## config.mk

```make
export PLATFORM = asap7
export DESIGN_NAME = shift_unit_pipe
export DESIGN_NICKNAME = d
export VERILOG_FILES = /design/src/rtl/shift_unit_pipe.sv
export SDC_FILE = /design/constraint.sdc
export NUM_CORES = 1
export LEC_CHECK = 0
export ABC_AREA = 0
export ABC_CLOCK_PERIOD_IN_PS = 350
export BUFFER_PORTS_ARGS = -buffer_cell BUFx4_ASAP7_75t_R
export CAP_MARGIN = 20
export CORE_MARGIN = 1
export CORE_UTILIZATION = 61
export CORNER = BC
export CTS_CLUSTER_SIZE = 30
export DETAILED_ROUTE_END_ITERATION = 6
export PLACE_DENSITY = 0.83
export SLEW_MARGIN = 20
export SYNTH_ARGS = -nofsm -noshare
export SYNTH_HDL_FRONTEND = slang
export SYNTH_SLANG_ARGS = --single-unit
```

## constraint.sdc

```tcl
# times in ps, capacitances in fF
create_clock -name clock -period 350 [get_ports clock]
set_input_delay 105 -clock clock [delete_from_list [all_inputs] [get_ports clock]]
set_output_delay 105 -clock clock [all_outputs]
set_load 10 [all_outputs]
```

## src/rtl/shift_unit_pipe.sv

```systemverilog
// Pipelined barrel shifter (SLL/SRL/SRA/ROL) with valid/ready flow control.
// Optional registers between log2 shift levels; the output register is always present.
module shift_unit_pipe #(
    parameter int unsigned WIDTH     = 32,
    parameter int unsigned STAGE_REG = 5'b01010,
    parameter int unsigned TAG_W     = 4
) (
    input  logic                       clock,
    input  logic                       reset_n,
    input  logic                       in_valid,
    output logic                       in_ready,
    input  logic [WIDTH-1:0]           in_data,
    input  logic [$clog2(WIDTH)-1:0]   in_shamt,
    input  logic [1:0]                 in_op,
    input  logic [TAG_W-1:0]           in_tag,
    output logic                       out_valid,
    input  logic                       out_ready,
    output logic [WIDTH-1:0]           out_data,
    output logic [TAG_W-1:0]           out_tag,
    output logic                       out_zero
);

    localparam int unsigned SHAMT_W = $clog2(WIDTH);
    localparam logic [SHAMT_W-1:0] REGMASK = SHAMT_W'(STAGE_REG);

    typedef enum logic [1:0] {
        OP_SLL = 2'b00,
        OP_SRL = 2'b01,
        OP_SRA = 2'b10,
        OP_ROL = 2'b11
    } op_e;

    typedef struct packed {
        logic               v;
        logic [WIDTH-1:0]   d;
        logic [SHAMT_W-1:0] sh;
        op_e                op;
        logic               sg;
        logic [TAG_W-1:0]   tag;
    } stage_t;

    function automatic stage_t shift_level(stage_t s, int unsigned lvl);
        stage_t          r;
        logic [WIDTH:0]  ext;
        int unsigned     amt;
        r   = s;
        amt = 2 ** lvl;
        ext = {s.sg, s.d};
        if (s.sh[lvl]) begin
            case (s.op)
                OP_SLL:  r.d = s.d << amt;
                OP_SRL:  r.d = s.d >> amt;
                OP_SRA:  r.d = WIDTH'($signed(ext) >>> amt);
                default: r.d = (s.d << amt) | (s.d >> (WIDTH - amt));
            endcase
        end
        return r;
    endfunction

    logic   rdy_en;
    stage_t stage_r [SHAMT_W];
    stage_t lvl_out [SHAMT_W];
    logic   ld      [SHAMT_W];
    logic   out_ld;
    logic               fin_v;
    logic [WIDTH-1:0]   fin_d;
    logic [TAG_W-1:0]   fin_tag;

    // Forward pass walks the levels, substituting the registered copy wherever a stage
    // register sits; backward pass builds the ready chain from the output register.
    always_comb begin
        stage_t cur;
        logic   rdy;
        cur.v   = in_valid & rdy_en;
        cur.d   = cur.v ? in_data : '0;
        cur.sh  = cur.v ? in_shamt : '0;
        cur.op  = op_e'(cur.v ? in_op : 2'b00);
        cur.sg  = cur.v & in_data[WIDTH-1];
        cur.tag = cur.v ? in_tag : '0;
        for (int unsigned i = 0; i < SHAMT_W; i++) begin
            cur        = shift_level(cur, i);
            lvl_out[i] = cur;
            if (REGMASK[i]) begin
                cur = stage_r[i];
            end
        end
        fin_v   = cur.v;
        fin_d   = cur.d;
        fin_tag = cur.tag;

        out_ld = ~out_valid | out_ready;
        rdy    = out_ld;
        for (int unsigned k = 0; k < SHAMT_W; k++) begin
            ld[SHAMT_W-1-k] = ~stage_r[SHAMT_W-1-k].v | rdy;
            if (REGMASK[SHAMT_W-1-k]) begin
                rdy = ld[SHAMT_W-1-k];
            end
        end
        in_ready = rdy_en & rdy;
    end

    always_ff @(posedge clock or negedge reset_n) begin
        if (!reset_n) begin
            rdy_en    <= 1'b0;
            out_valid <= 1'b0;
            out_data  <= '0;
            out_tag   <= '0;
            out_zero  <= 1'b0;
            for (int unsigned i = 0; i < SHAMT_W; i++) begin
                stage_r[i] <= '0;
            end
        end else begin
            rdy_en <= 1'b1;
            for (int unsigned i = 0; i < SHAMT_W; i++) begin
                if (REGMASK[i] && ld[i]) begin
                    stage_r[i] <= lvl_out[i];
                end
            end
            if (out_ld) begin
                out_valid <= fin_v;
                out_data  <= fin_d;
                out_tag   <= fin_tag;
                out_zero  <= fin_v & (fin_d == '0);
            end
        end
    end

endmodule
```

==> results of run 1 <==
==> Yosys cell counts, drive strengths merged <==
| cell | count |
|---|---|
| OR2 | 29 |
| AO22 | 17 |
| OAI22 | 12 |
| OA211 | 86 |
| OR4 | 4 |
| BUF | 92 |
| AND2 | 129 |
| INV | 82 |
| AO221 | 8 |
| AOI22 | 1 |
| OA222 | 23 |
| AO31 | 1 |
| AOI221 | 7 |
| AND3 | 11 |
| AND5 | 3 |
| OA31 | 10 |
| AOI21 | 23 |
| AO21 | 176 |
| OA22 | 10 |
| AND4 | 9 |
| OA21 | 73 |
| XNOR2 | 2 |
| DFFASRHQN | 123 |
| AOI211 | 7 |
| NOR2 | 36 |
| TIEHI | 1 |
| OAI21 | 9 |
| AO211 | 1 |
| OR3 | 33 |
| XOR2 | 3 |
| OA221 | 1 |
| NAND2 | 36 |
| AO32 | 6 |
==> cells by family after synthesis <==
| kind of cell | Yosys count | share of synthesized area, % |
|---|---|---|
| other | 1 | 0.0319 |
| DFF | 123 | 34.0 |
| and+or+nand+nor | 290 | 18.7 |
| xor gates and xnor gates | 5 | 0.605 |
| AOI/OAI and AO/OA | 471 | 39.1 |
| buffers and inverters | 174 | 7.68 |
==> worst max-delay path, stage by stage <==
cell    delay, ps
BUFx4          16
OR3x1          26
OR2x2          23
AND2x4         15
BUFx4          25
==> area by class of cell <==
| class | count | area share [%] |
|---|---|---|
| multi-input cells | 766 | 51.4 |
| well taps | 110 | 2.06 |
| repair buffers | 117 | 7.62 |
| clock buffers | 19 | 2.32 |
| tie cells | 124 | 3.48 |
| inverters | 82 | 2.31 |
| clock inverters | 13 | 0.962 |
| flip-flops and latches | 123 | 29.9 |
==> state kept, by name, indices dropped and copies added (netlist names) <==
name and flops:
out_data 32, out_valid 1, fin_v 1, stage_r 64, out_zero 1, lvl_out 15, out_tag 4, rdy_en 1
fin_tag 4
==> per-layer routing <==
| layer | vias to the layer above | GRT usage [%] | wire, µm | part of all wire, % |
|---|---|---|---|---|
| M1 | 4043 | - | - | - |
| M2 | 5969 | 29.8 | 1040 | 33 |
| M3 | 764 | 28.6 | 1680 | 54 |
| M4 | 77 | 2.79 | 323 | 10 |
| M5 | 0 | 2.85 | 70 | 2.3 |
| M6 | 0 | 0 | 0 | 0 |
| M7 | - | 0 | 0 | 0 |
==> stage by stage <==
stage / instances / utilization, % / total power [mW] / hold slack (ps) / instance area (µm²)
floorplan: 1187 / - / 1.19 / 38.0 / 143
global placement: 1322 / 67.9 / 1.34 / 38.8 / 151
detailed placement: 1322 / 67.9 / 1.35 / 39.5 / 151
CTS: 1354 / 70.2 / 1.91 / 39.8 / 156
global route: 1354 / 70.2 / 1.96 / 40.5 / 156
finish: 1354 / 70.2 / 1.91 / 39.3 / 156
==> worst max path at each step <==
stage | from | endpoint | cells after the start
after detailed placement | out_ready | in_ready | 5
after global placement | out_ready | in_ready | 5
final | out_ready | in_ready | 5
after CTS | out_ready | in_ready | 5
after global routing | out_ready | in_ready | 5
after floorplan | out_ready | in_ready | 6
==> power groups by stage <==
stage / Clock, mW / Combinational [mW] / Sequential, mW
5_1_grt: 0.588 / 0.792 / 0.579
3_5_place_dp: 0 / 0.764 / 0.582
2_1_floorplan: 0 / 0.625 / 0.564
4_1_cts: 0.572 / 0.765 / 0.574
3_3_place_gp: 0 / 0.759 / 0.581
6_report: 0.569 / 0.768 / 0.575
==> metrics.csv, run 1 <==
metric,value,unit
avgRoutedWirePerCell,2.30,µm
yosys.cell_types.count,39,
seq_power_share,30.1,%
power_leakage,85.1,nW
cp-end-kind,primary output,
cts_resized,0,
nNetsFinal,1278,
via_per_inst,8.02,
dp_hpwl,2.36,mm
hold_end,out_data[9],
relSlewSlack,60.1,%
place.gp.congestion,0.574,
p_int,1.15,mW
worst_pin_slew,128,ps
drv_slew,0,
numCtsBuffers,17,
peakVddDrop,5.02,mV
hold_path_class,reg -> reg,
ys_seq_area_share,34.0,%
row_count,55,
cts_buffer_depth,2,
ant_nets,0,
drt-initial-drc-count,357,
rsz0062_at_grt,false,
core,222,µm²
worstSetupPathType,in -> out,
swShare,39.6,%
reg2reg_to,out_zero,
dr.pass1.iters,4,
synth_top_area_share,34.0,%
syn-cell-area,137,µm²
clock-sinks,123,
nFillCells,1180,
drive_gt1_share,41.6,%
r2r_cells,6,
ys_warn_count,1,
cts_max_level,4,
period_needed,317,ps
yosys-top-cells-area,"DFFASRHQNx1 34%, AO21x1 11%, AND2x2 8.2%",
syn_inst,1064,
ys_seq_elements,123,
grt_pass1_wl,4.88,mm
setup-violations-final,0,
cts_root_buffer,BUFx4,
cap_violations,0,
chipWidth,17.0,µm
cp.required,245,ps
min-delay-start,out_data[9],
die_area,289,µm²
fin_skew,4.07,ps
synth.avg_cell_area,0.129,µm²
yosys.area.top_type,DFFASRHQNx1,
critPathMaxFanout,2,
r2r_start,lvl_out[5],
cts_post_setup_buffers_inserted,0,
route.vias.total,10853,
antenna_cells,0,
mostFrequentLayoutCells,"176 x AO21x1, 128 x AND2x2, 124 x TIEHIx1, 123 x DFFASRHQNx1",
final.period_utilization,90.7,%
io_pins,86,
multi_input_area,80.2,µm²
combinationalPowerShare,40.2,%
p_sw,0.757,mW
worst_setup_path_start_kind,primary input,
clk_latency,63,ps
area_growth,13.6,%
place_ws,34.8,ps
crit_arrival,212,ps
setup_tns,0,ps
grt_max_degree,54,
dieHeight,17.0,µm
seqCellArea,46.6,µm²
port_buffers,85,
hold_viol,0,
clock_power_share,29.8,%
start_util,61.8,%
grt_usage,13.2,%
final_common_cell,AO21x1,
grt_overflow_total,0,
drc,0,
pwr_density_cell,12200,nW/µm²
setup_ws,32.6,ps
clock.fmax,3.15,GHz
grt_pass1_vias,9441,
cts_tree,built,
finalWirelength,3.11,mm
hold_depth,1,
status,finished clean,
holdBufCountCts,0,
r2r_slack,80,ps
path_clk_slew,13,ps
Note: power is estimated with default switching activity, not from simulation.
==> inputs of run 2 (changes only) <==
--- a/config.mk
+++ b/config.mk
@@ -9,7 +9,7 @@
 export ABC_CLOCK_PERIOD_IN_PS = 350
 export BUFFER_PORTS_ARGS = -buffer_cell BUFx4_ASAP7_75t_R
 export CAP_MARGIN = 20
-export CORE_MARGIN = 1
+export CORE_MARGIN = 1.5
 export CORE_UTILIZATION = 61
 export CORNER = BC
 export CTS_CLUSTER_SIZE = 30
==> metrics.csv, run 2 (synthesis results as in run 1) <==
metric,value,unit,change
cap_violations,0,,unchanged
largest_reg_flops,64,,unchanged
setup_tns,0,ps,unchanged
core,222,µm²,unchanged
cts_resized,0,,unchanged
nNetsFinal,1273,,-0.39%
io_pins,86,,unchanged
holdBufCountCts,0,,unchanged
grt_max_degree,69,,+28%
fin_skew,3.76,ps,-0.316 ps
rsz0062_at_grt,false,,
status,finished clean,,
antenna_cells,0,,unchanged
wl_m3,1.68,mm,+0.12%
dp_hpwl,2.41,mm,+2.1%
drc,0,,unchanged
worst_pin_slew,164,ps,+36.5 ps
route.vias.total,10903,,+0.46%
die_area,324,µm²,+12%
worst_setup_path_start_kind,primary input,,
period_needed,318,ps,+0.927 ps
route.m4.wl,329,µm,+1.9%
grt_overflow_total,0,,unchanged
cp-end-kind,primary output,,
grt_usage,11.7,%,-1.5 points
relSlewSlack,48.7,%,-11 points
dieHeight,18.0,µm,+5.9%
place.gp.congestion,0.561,,-2.3%
hold_path_class,reg -> reg,,
cts_root_buffer,BUFx4,,
chipWidth,18.0,µm,+5.9%
finalWirelength,3.18,mm,+2.4%
grt_pass1_wl,4.96,mm,+1.5%
setup-violations-final,0,,unchanged
gr-usage-m2,25.7,%,-4.0 points
final_common_cell,AO21x1,,
peakVddDrop,4.97,mV,-0.84%
avgRoutedWirePerCell,2.36,µm,+2.8%
area_growth,13.2,%,
wl_m2,1.08,mm,+3.8%
grt.m3_usage,25.2,%,-3.4 points
crit_arrival,213,ps,about the same
clock-sinks,123,,unchanged
path_clk_slew,12,ps,-2 ps
grt_busiest_layer,M2,,
power_leakage,84.7,nW,-0.47%
ant_nets,0,,unchanged
drv_slew,0,,unchanged
final.period_utilization,90.9,%,+0.26 points
place_ws,33.7,ps,-1.11 ps
port_buffers,85,,unchanged
largest_register,stage_r,,
final_cells,1348,,-0.44%
worstSetupPathType,in -> out,,
numCtsBuffers,17,,unchanged
critPathMaxFanout,4,,+2
clk_latency,63,ps,about the same
dp.cells,1317,,-0.38%
cts_max_level,4,,unchanged
via_per_inst,8.09,,+0.91%
cts_post_setup_buffers_inserted,0,,unchanged
hold_viol,0,,unchanged
drt-initial-drc-count,393,,+10%
m4_usage,2.76,%,-0.032 points
drive_gt1_share,41.3,%,-0.28 points
cts_tree,built,,
row_count,55,,unchanged
start_util,61.8,%,unchanged
grt_pass1_vias,9537,,+1.0%
cts_buffer_depth,2,,unchanged
pwr_density_cell,12200,nW/µm²,-0.64%
dr.pass1.iters,6,,+2
setup_ws,31.7,ps,-0.927 ps
cp.required,245,ps,about the same
mostFrequentLayoutCells,"176 x AO21x1, 128 x AND2x2, 124 x TIEHIx1, 123 x DFFASRHQNx1",,
clock.fmax,3.14,GHz,-0.29%
## run 2: changes by cell type in the layout (fill, tap and decap cells not counted), sizes merged
cell  change
BUF       -6
## run 2: per-stage QoR
step	instance area [µm²]	power, mW	util, %	hold WS, ps
2_1_floorplan	143	1.19	-	38.0
3_3_place_gp	151	1.34	67.8	38.7
3_5_place_dp	151	1.35	67.8	39.2
4_1_cts	155	1.89	70.0	39.4
5_1_grt	155	1.94	70.0	40.3
6_report	155	1.89	70.0	39.3
## run 2: worst paths after layout
| kind | from | slack (ps) | to | depth (start not counted) |
|---|---|---|---|---|
| max | out_ready | 32 | in_ready | 5 |
| max reg2reg | lvl_out[51] | 75 | stage_r[80] | 7 |
| max in group asynchronous | reset_n | 189 | stage_r[85] | 2 |
| min reg2reg | fin_v | 39 | out_valid | 1 |
| min in group asynchronous | reset_n | 54 | out_data[16] | 1 |
| min | fin_v | 39 | out_valid | 1 |
## run 2: worst max-delay path, cell delays in order
cell	delay, ps
BUFx4	16
OR3x1	24
OR2x2	24
AND2x4	16
BUFx4	25
## run 2: final cells by class
class                   count  area (µm²)
inverters                  82        3.60
clock buffers              18        3.54
fillers                  1203        66.7
multi-input cells         766        80.2
tie cells                 124        5.42
repair buffers            112        11.5
well taps                 110        3.21
clock inverters            13        1.36
flip-flops and latches    123        46.6
## run 2: where the power goes
| group | internal [mW] | switching [mW] | total [mW] |
|---|---|---|---|
| combinational | 0.344 | 0.425 | 0.768 |
| sequential | 0.497 | 0.0785 | 0.576 |
| clock | 0.305 | 0.242 | 0.548 |
## run 2: routing by layer
metal | up-vias | part of all wire [%]
M1 | 4032 | -
M2 | 5969 | 34
M4 | 84 | 10
M6 | 0 | 0
M5 | 0 | 3.0
M7 | - | 0
M3 | 818 | 53
==> inputs of run 3 (changes only) <==
--- a/config.mk
+++ b/config.mk
@@ -6,7 +6,7 @@
 export NUM_CORES = 1
 export LEC_CHECK = 0
 export ABC_AREA = 0
-export ABC_CLOCK_PERIOD_IN_PS = 350
+export ABC_CLOCK_PERIOD_IN_PS = 300
 export BUFFER_PORTS_ARGS = -buffer_cell BUFx4_ASAP7_75t_R
 export CAP_MARGIN = 20
 export CORE_MARGIN = 1.5
==> constraint.sdc (replaced) <==
# times in ps, capacitances in fF
create_clock -name clock -period 300 [get_ports clock]
set_input_delay 90 -clock clock [delete_from_list [all_inputs] [get_ports clock]]
set_output_delay 90 -clock clock [all_outputs]
set_load 10 [all_outputs]
==> metrics.csv, run 3 (synthesis results as in run 1) <==
metric,value,unit,change
area_growth,14.7,%,
io_pins,86,,unchanged
port_buffers,85,,unchanged
final.period_utilization,96.9,%,
cts_tree,built,,
final_common_cell,AO21x1,,
worst_setup_path_start_kind,flip-flop,,
largest_reg_flops,64,,unchanged
clock-sinks,123,,unchanged
die_area,324,µm²,unchanged
core,222,µm²,unchanged
grt_pass1_wl,5.06,mm,+2.1%
setup_tns,0,ps,unchanged
pwr_density_cell,14400,nW/µm²,+18%
final_cells,1362,,+1.0%
holdWs,35.5,ps,-3.80 ps
drive_gt1_share,42.0,%,+0.74 points
dp.cells,1329,,+0.91%
finalPower,2.27,mW,+20%
hold_viol,0,,unchanged
r2r_slack,43,ps,-31 ps
start_util,61.8,%,unchanged
drv_slew,0,,unchanged
numCtsBuffers,17,,unchanged
clock.fmax,3.44,GHz,
holdBufCountCts,0,,unchanged
cts_buffer_depth,2,,unchanged
cts_root_buffer,BUFx4,,
dp_hpwl,2.43,mm,+0.80%
final_cell_area,158,µm²,+1.4%
clk_latency,64,ps,about the same
drt-initial-drc-count,350,,-11%
worstSetupPathType,reg -> out,,
hold_path_class,in -> async,,
placed_cell_area,152,µm²,+0.89%
cp-end-kind,primary output,,
grt_pass1_vias,9653,,+1.2%
crit_arrival,201,ps,-13 ps
r2r_start,lvl_out[5],,
cts_max_level,4,,unchanged
grt_max_degree,56,,-19%
mostFrequentLayoutCells,"176 x AO21x1, 128 x AND2x2, 124 x TIEHIx1, 123 x DFFASRHQNx1, 86 x OA211x2",,
row_count,55,,unchanged
fin_skew,5.04,ps,+1.28 ps
dr.pass1.iters,5,,-1
relSlewSlack,54.1,%,+5.4 points
finalWirelength,3.21,mm,+0.69%
cp.required,210,ps,-35 ps
rsz0062_at_grt,false,,
power_leakage,86.7,nW,+2.4%
chipWidth,18.0,µm,unchanged
reg2reg_to,out_zero,,
dieHeight,18.0,µm,unchanged
r2r_cells,6,,-1
period_needed,291,ps,
route.vias.total,10939,,+0.33%
ant_nets,0,,unchanged
place.gp.congestion,0.585,,+4.2%
worst_pin_slew,147,ps,-17.4 ps
critPathMaxFanout,4,,unchanged
via_per_inst,8.03,,-0.70%
path_clk_slew,12,ps,about the same
avgRoutedWirePerCell,2.35,µm,-0.34%
drc,0,,unchanged
nNetsFinal,1286,,+1.0%
status,finished clean,,
antenna_cells,0,,unchanged
peakVddDrop,6.90,mV,+39%
cap_violations,0,,unchanged
largest_register,stage_r,,
setup-violations-final,0,,unchanged
grt_usage,11.9,%,+0.28 points
grt_overflow_total,0,,unchanged
-- run 3: cell count changes in the layout (fill, tap and decap cells not counted), moves of 2 or more --
cell	delta
BUFx3	+8
BUFx6f	+5
INVx3	-5
INVx4	+3
BUFx12	+2
-- run 3: metal layers --
layer	GRT usage [%]	wire length (µm)
M6	0	0
M4	3.06	343
M2	26.7	1090
M7	0	0
M5	2.72	89
M3	25.5	1690
-- run 3: through the flow --
step | setup WS, ps | util (%)
final | 9.31 | 70.9
after CTS | 0.443 | 70.9
after floorplan | 0.560 | -
after global routing | 3.98 | 70.9
after global placement | 10.6 | 68.4
after detailed placement | 11.7 | 68.4
-- run 3: repair_timing --
item,CTS,global route
setup endpoints to repair,0,1
setup buffers,0,1
resized for setup,0,2
-- run 3: critical path, cell delays in order (launching register included) --
cell	delay [ps]
DFFASRHQNx1	46
OR3x1	29
OR2x2	25
AND2x4	17
BUFx4f	18
-- run 3: worst max-delay path by stage --
stage,start,to,slack [ps],cells past startpoint
3_3_place_gp,out_ready,in_ready,11,5
4_1_cts,rdy_en,in_ready,0.4,3
2_1_floorplan,out_ready,in_ready,0.6,6
6_report,fin_v,in_ready,9,4
3_5_place_dp,out_ready,in_ready,12,5
5_1_grt,fin_v,in_ready,4,4
-- run 3: report_power, final --
group / switching, mW / total, mW / internal, mW
Combinational: 0.497 / 0.906 / 0.408
Clock: 0.299 / 0.690 / 0.390
Sequential: 0.0906 / 0.670 / 0.580
-- run 3: layout make-up --
class                   count  area, µm²
well taps                 110       3.21
flip-flops and latches    123       46.6
clock inverters            13       1.71
tie cells                 124       5.42
multi-input cells         766       80.2
inverters                  82       3.62
repair buffers            125       12.9
fillers                  1158       64.6
clock buffers              19       3.83
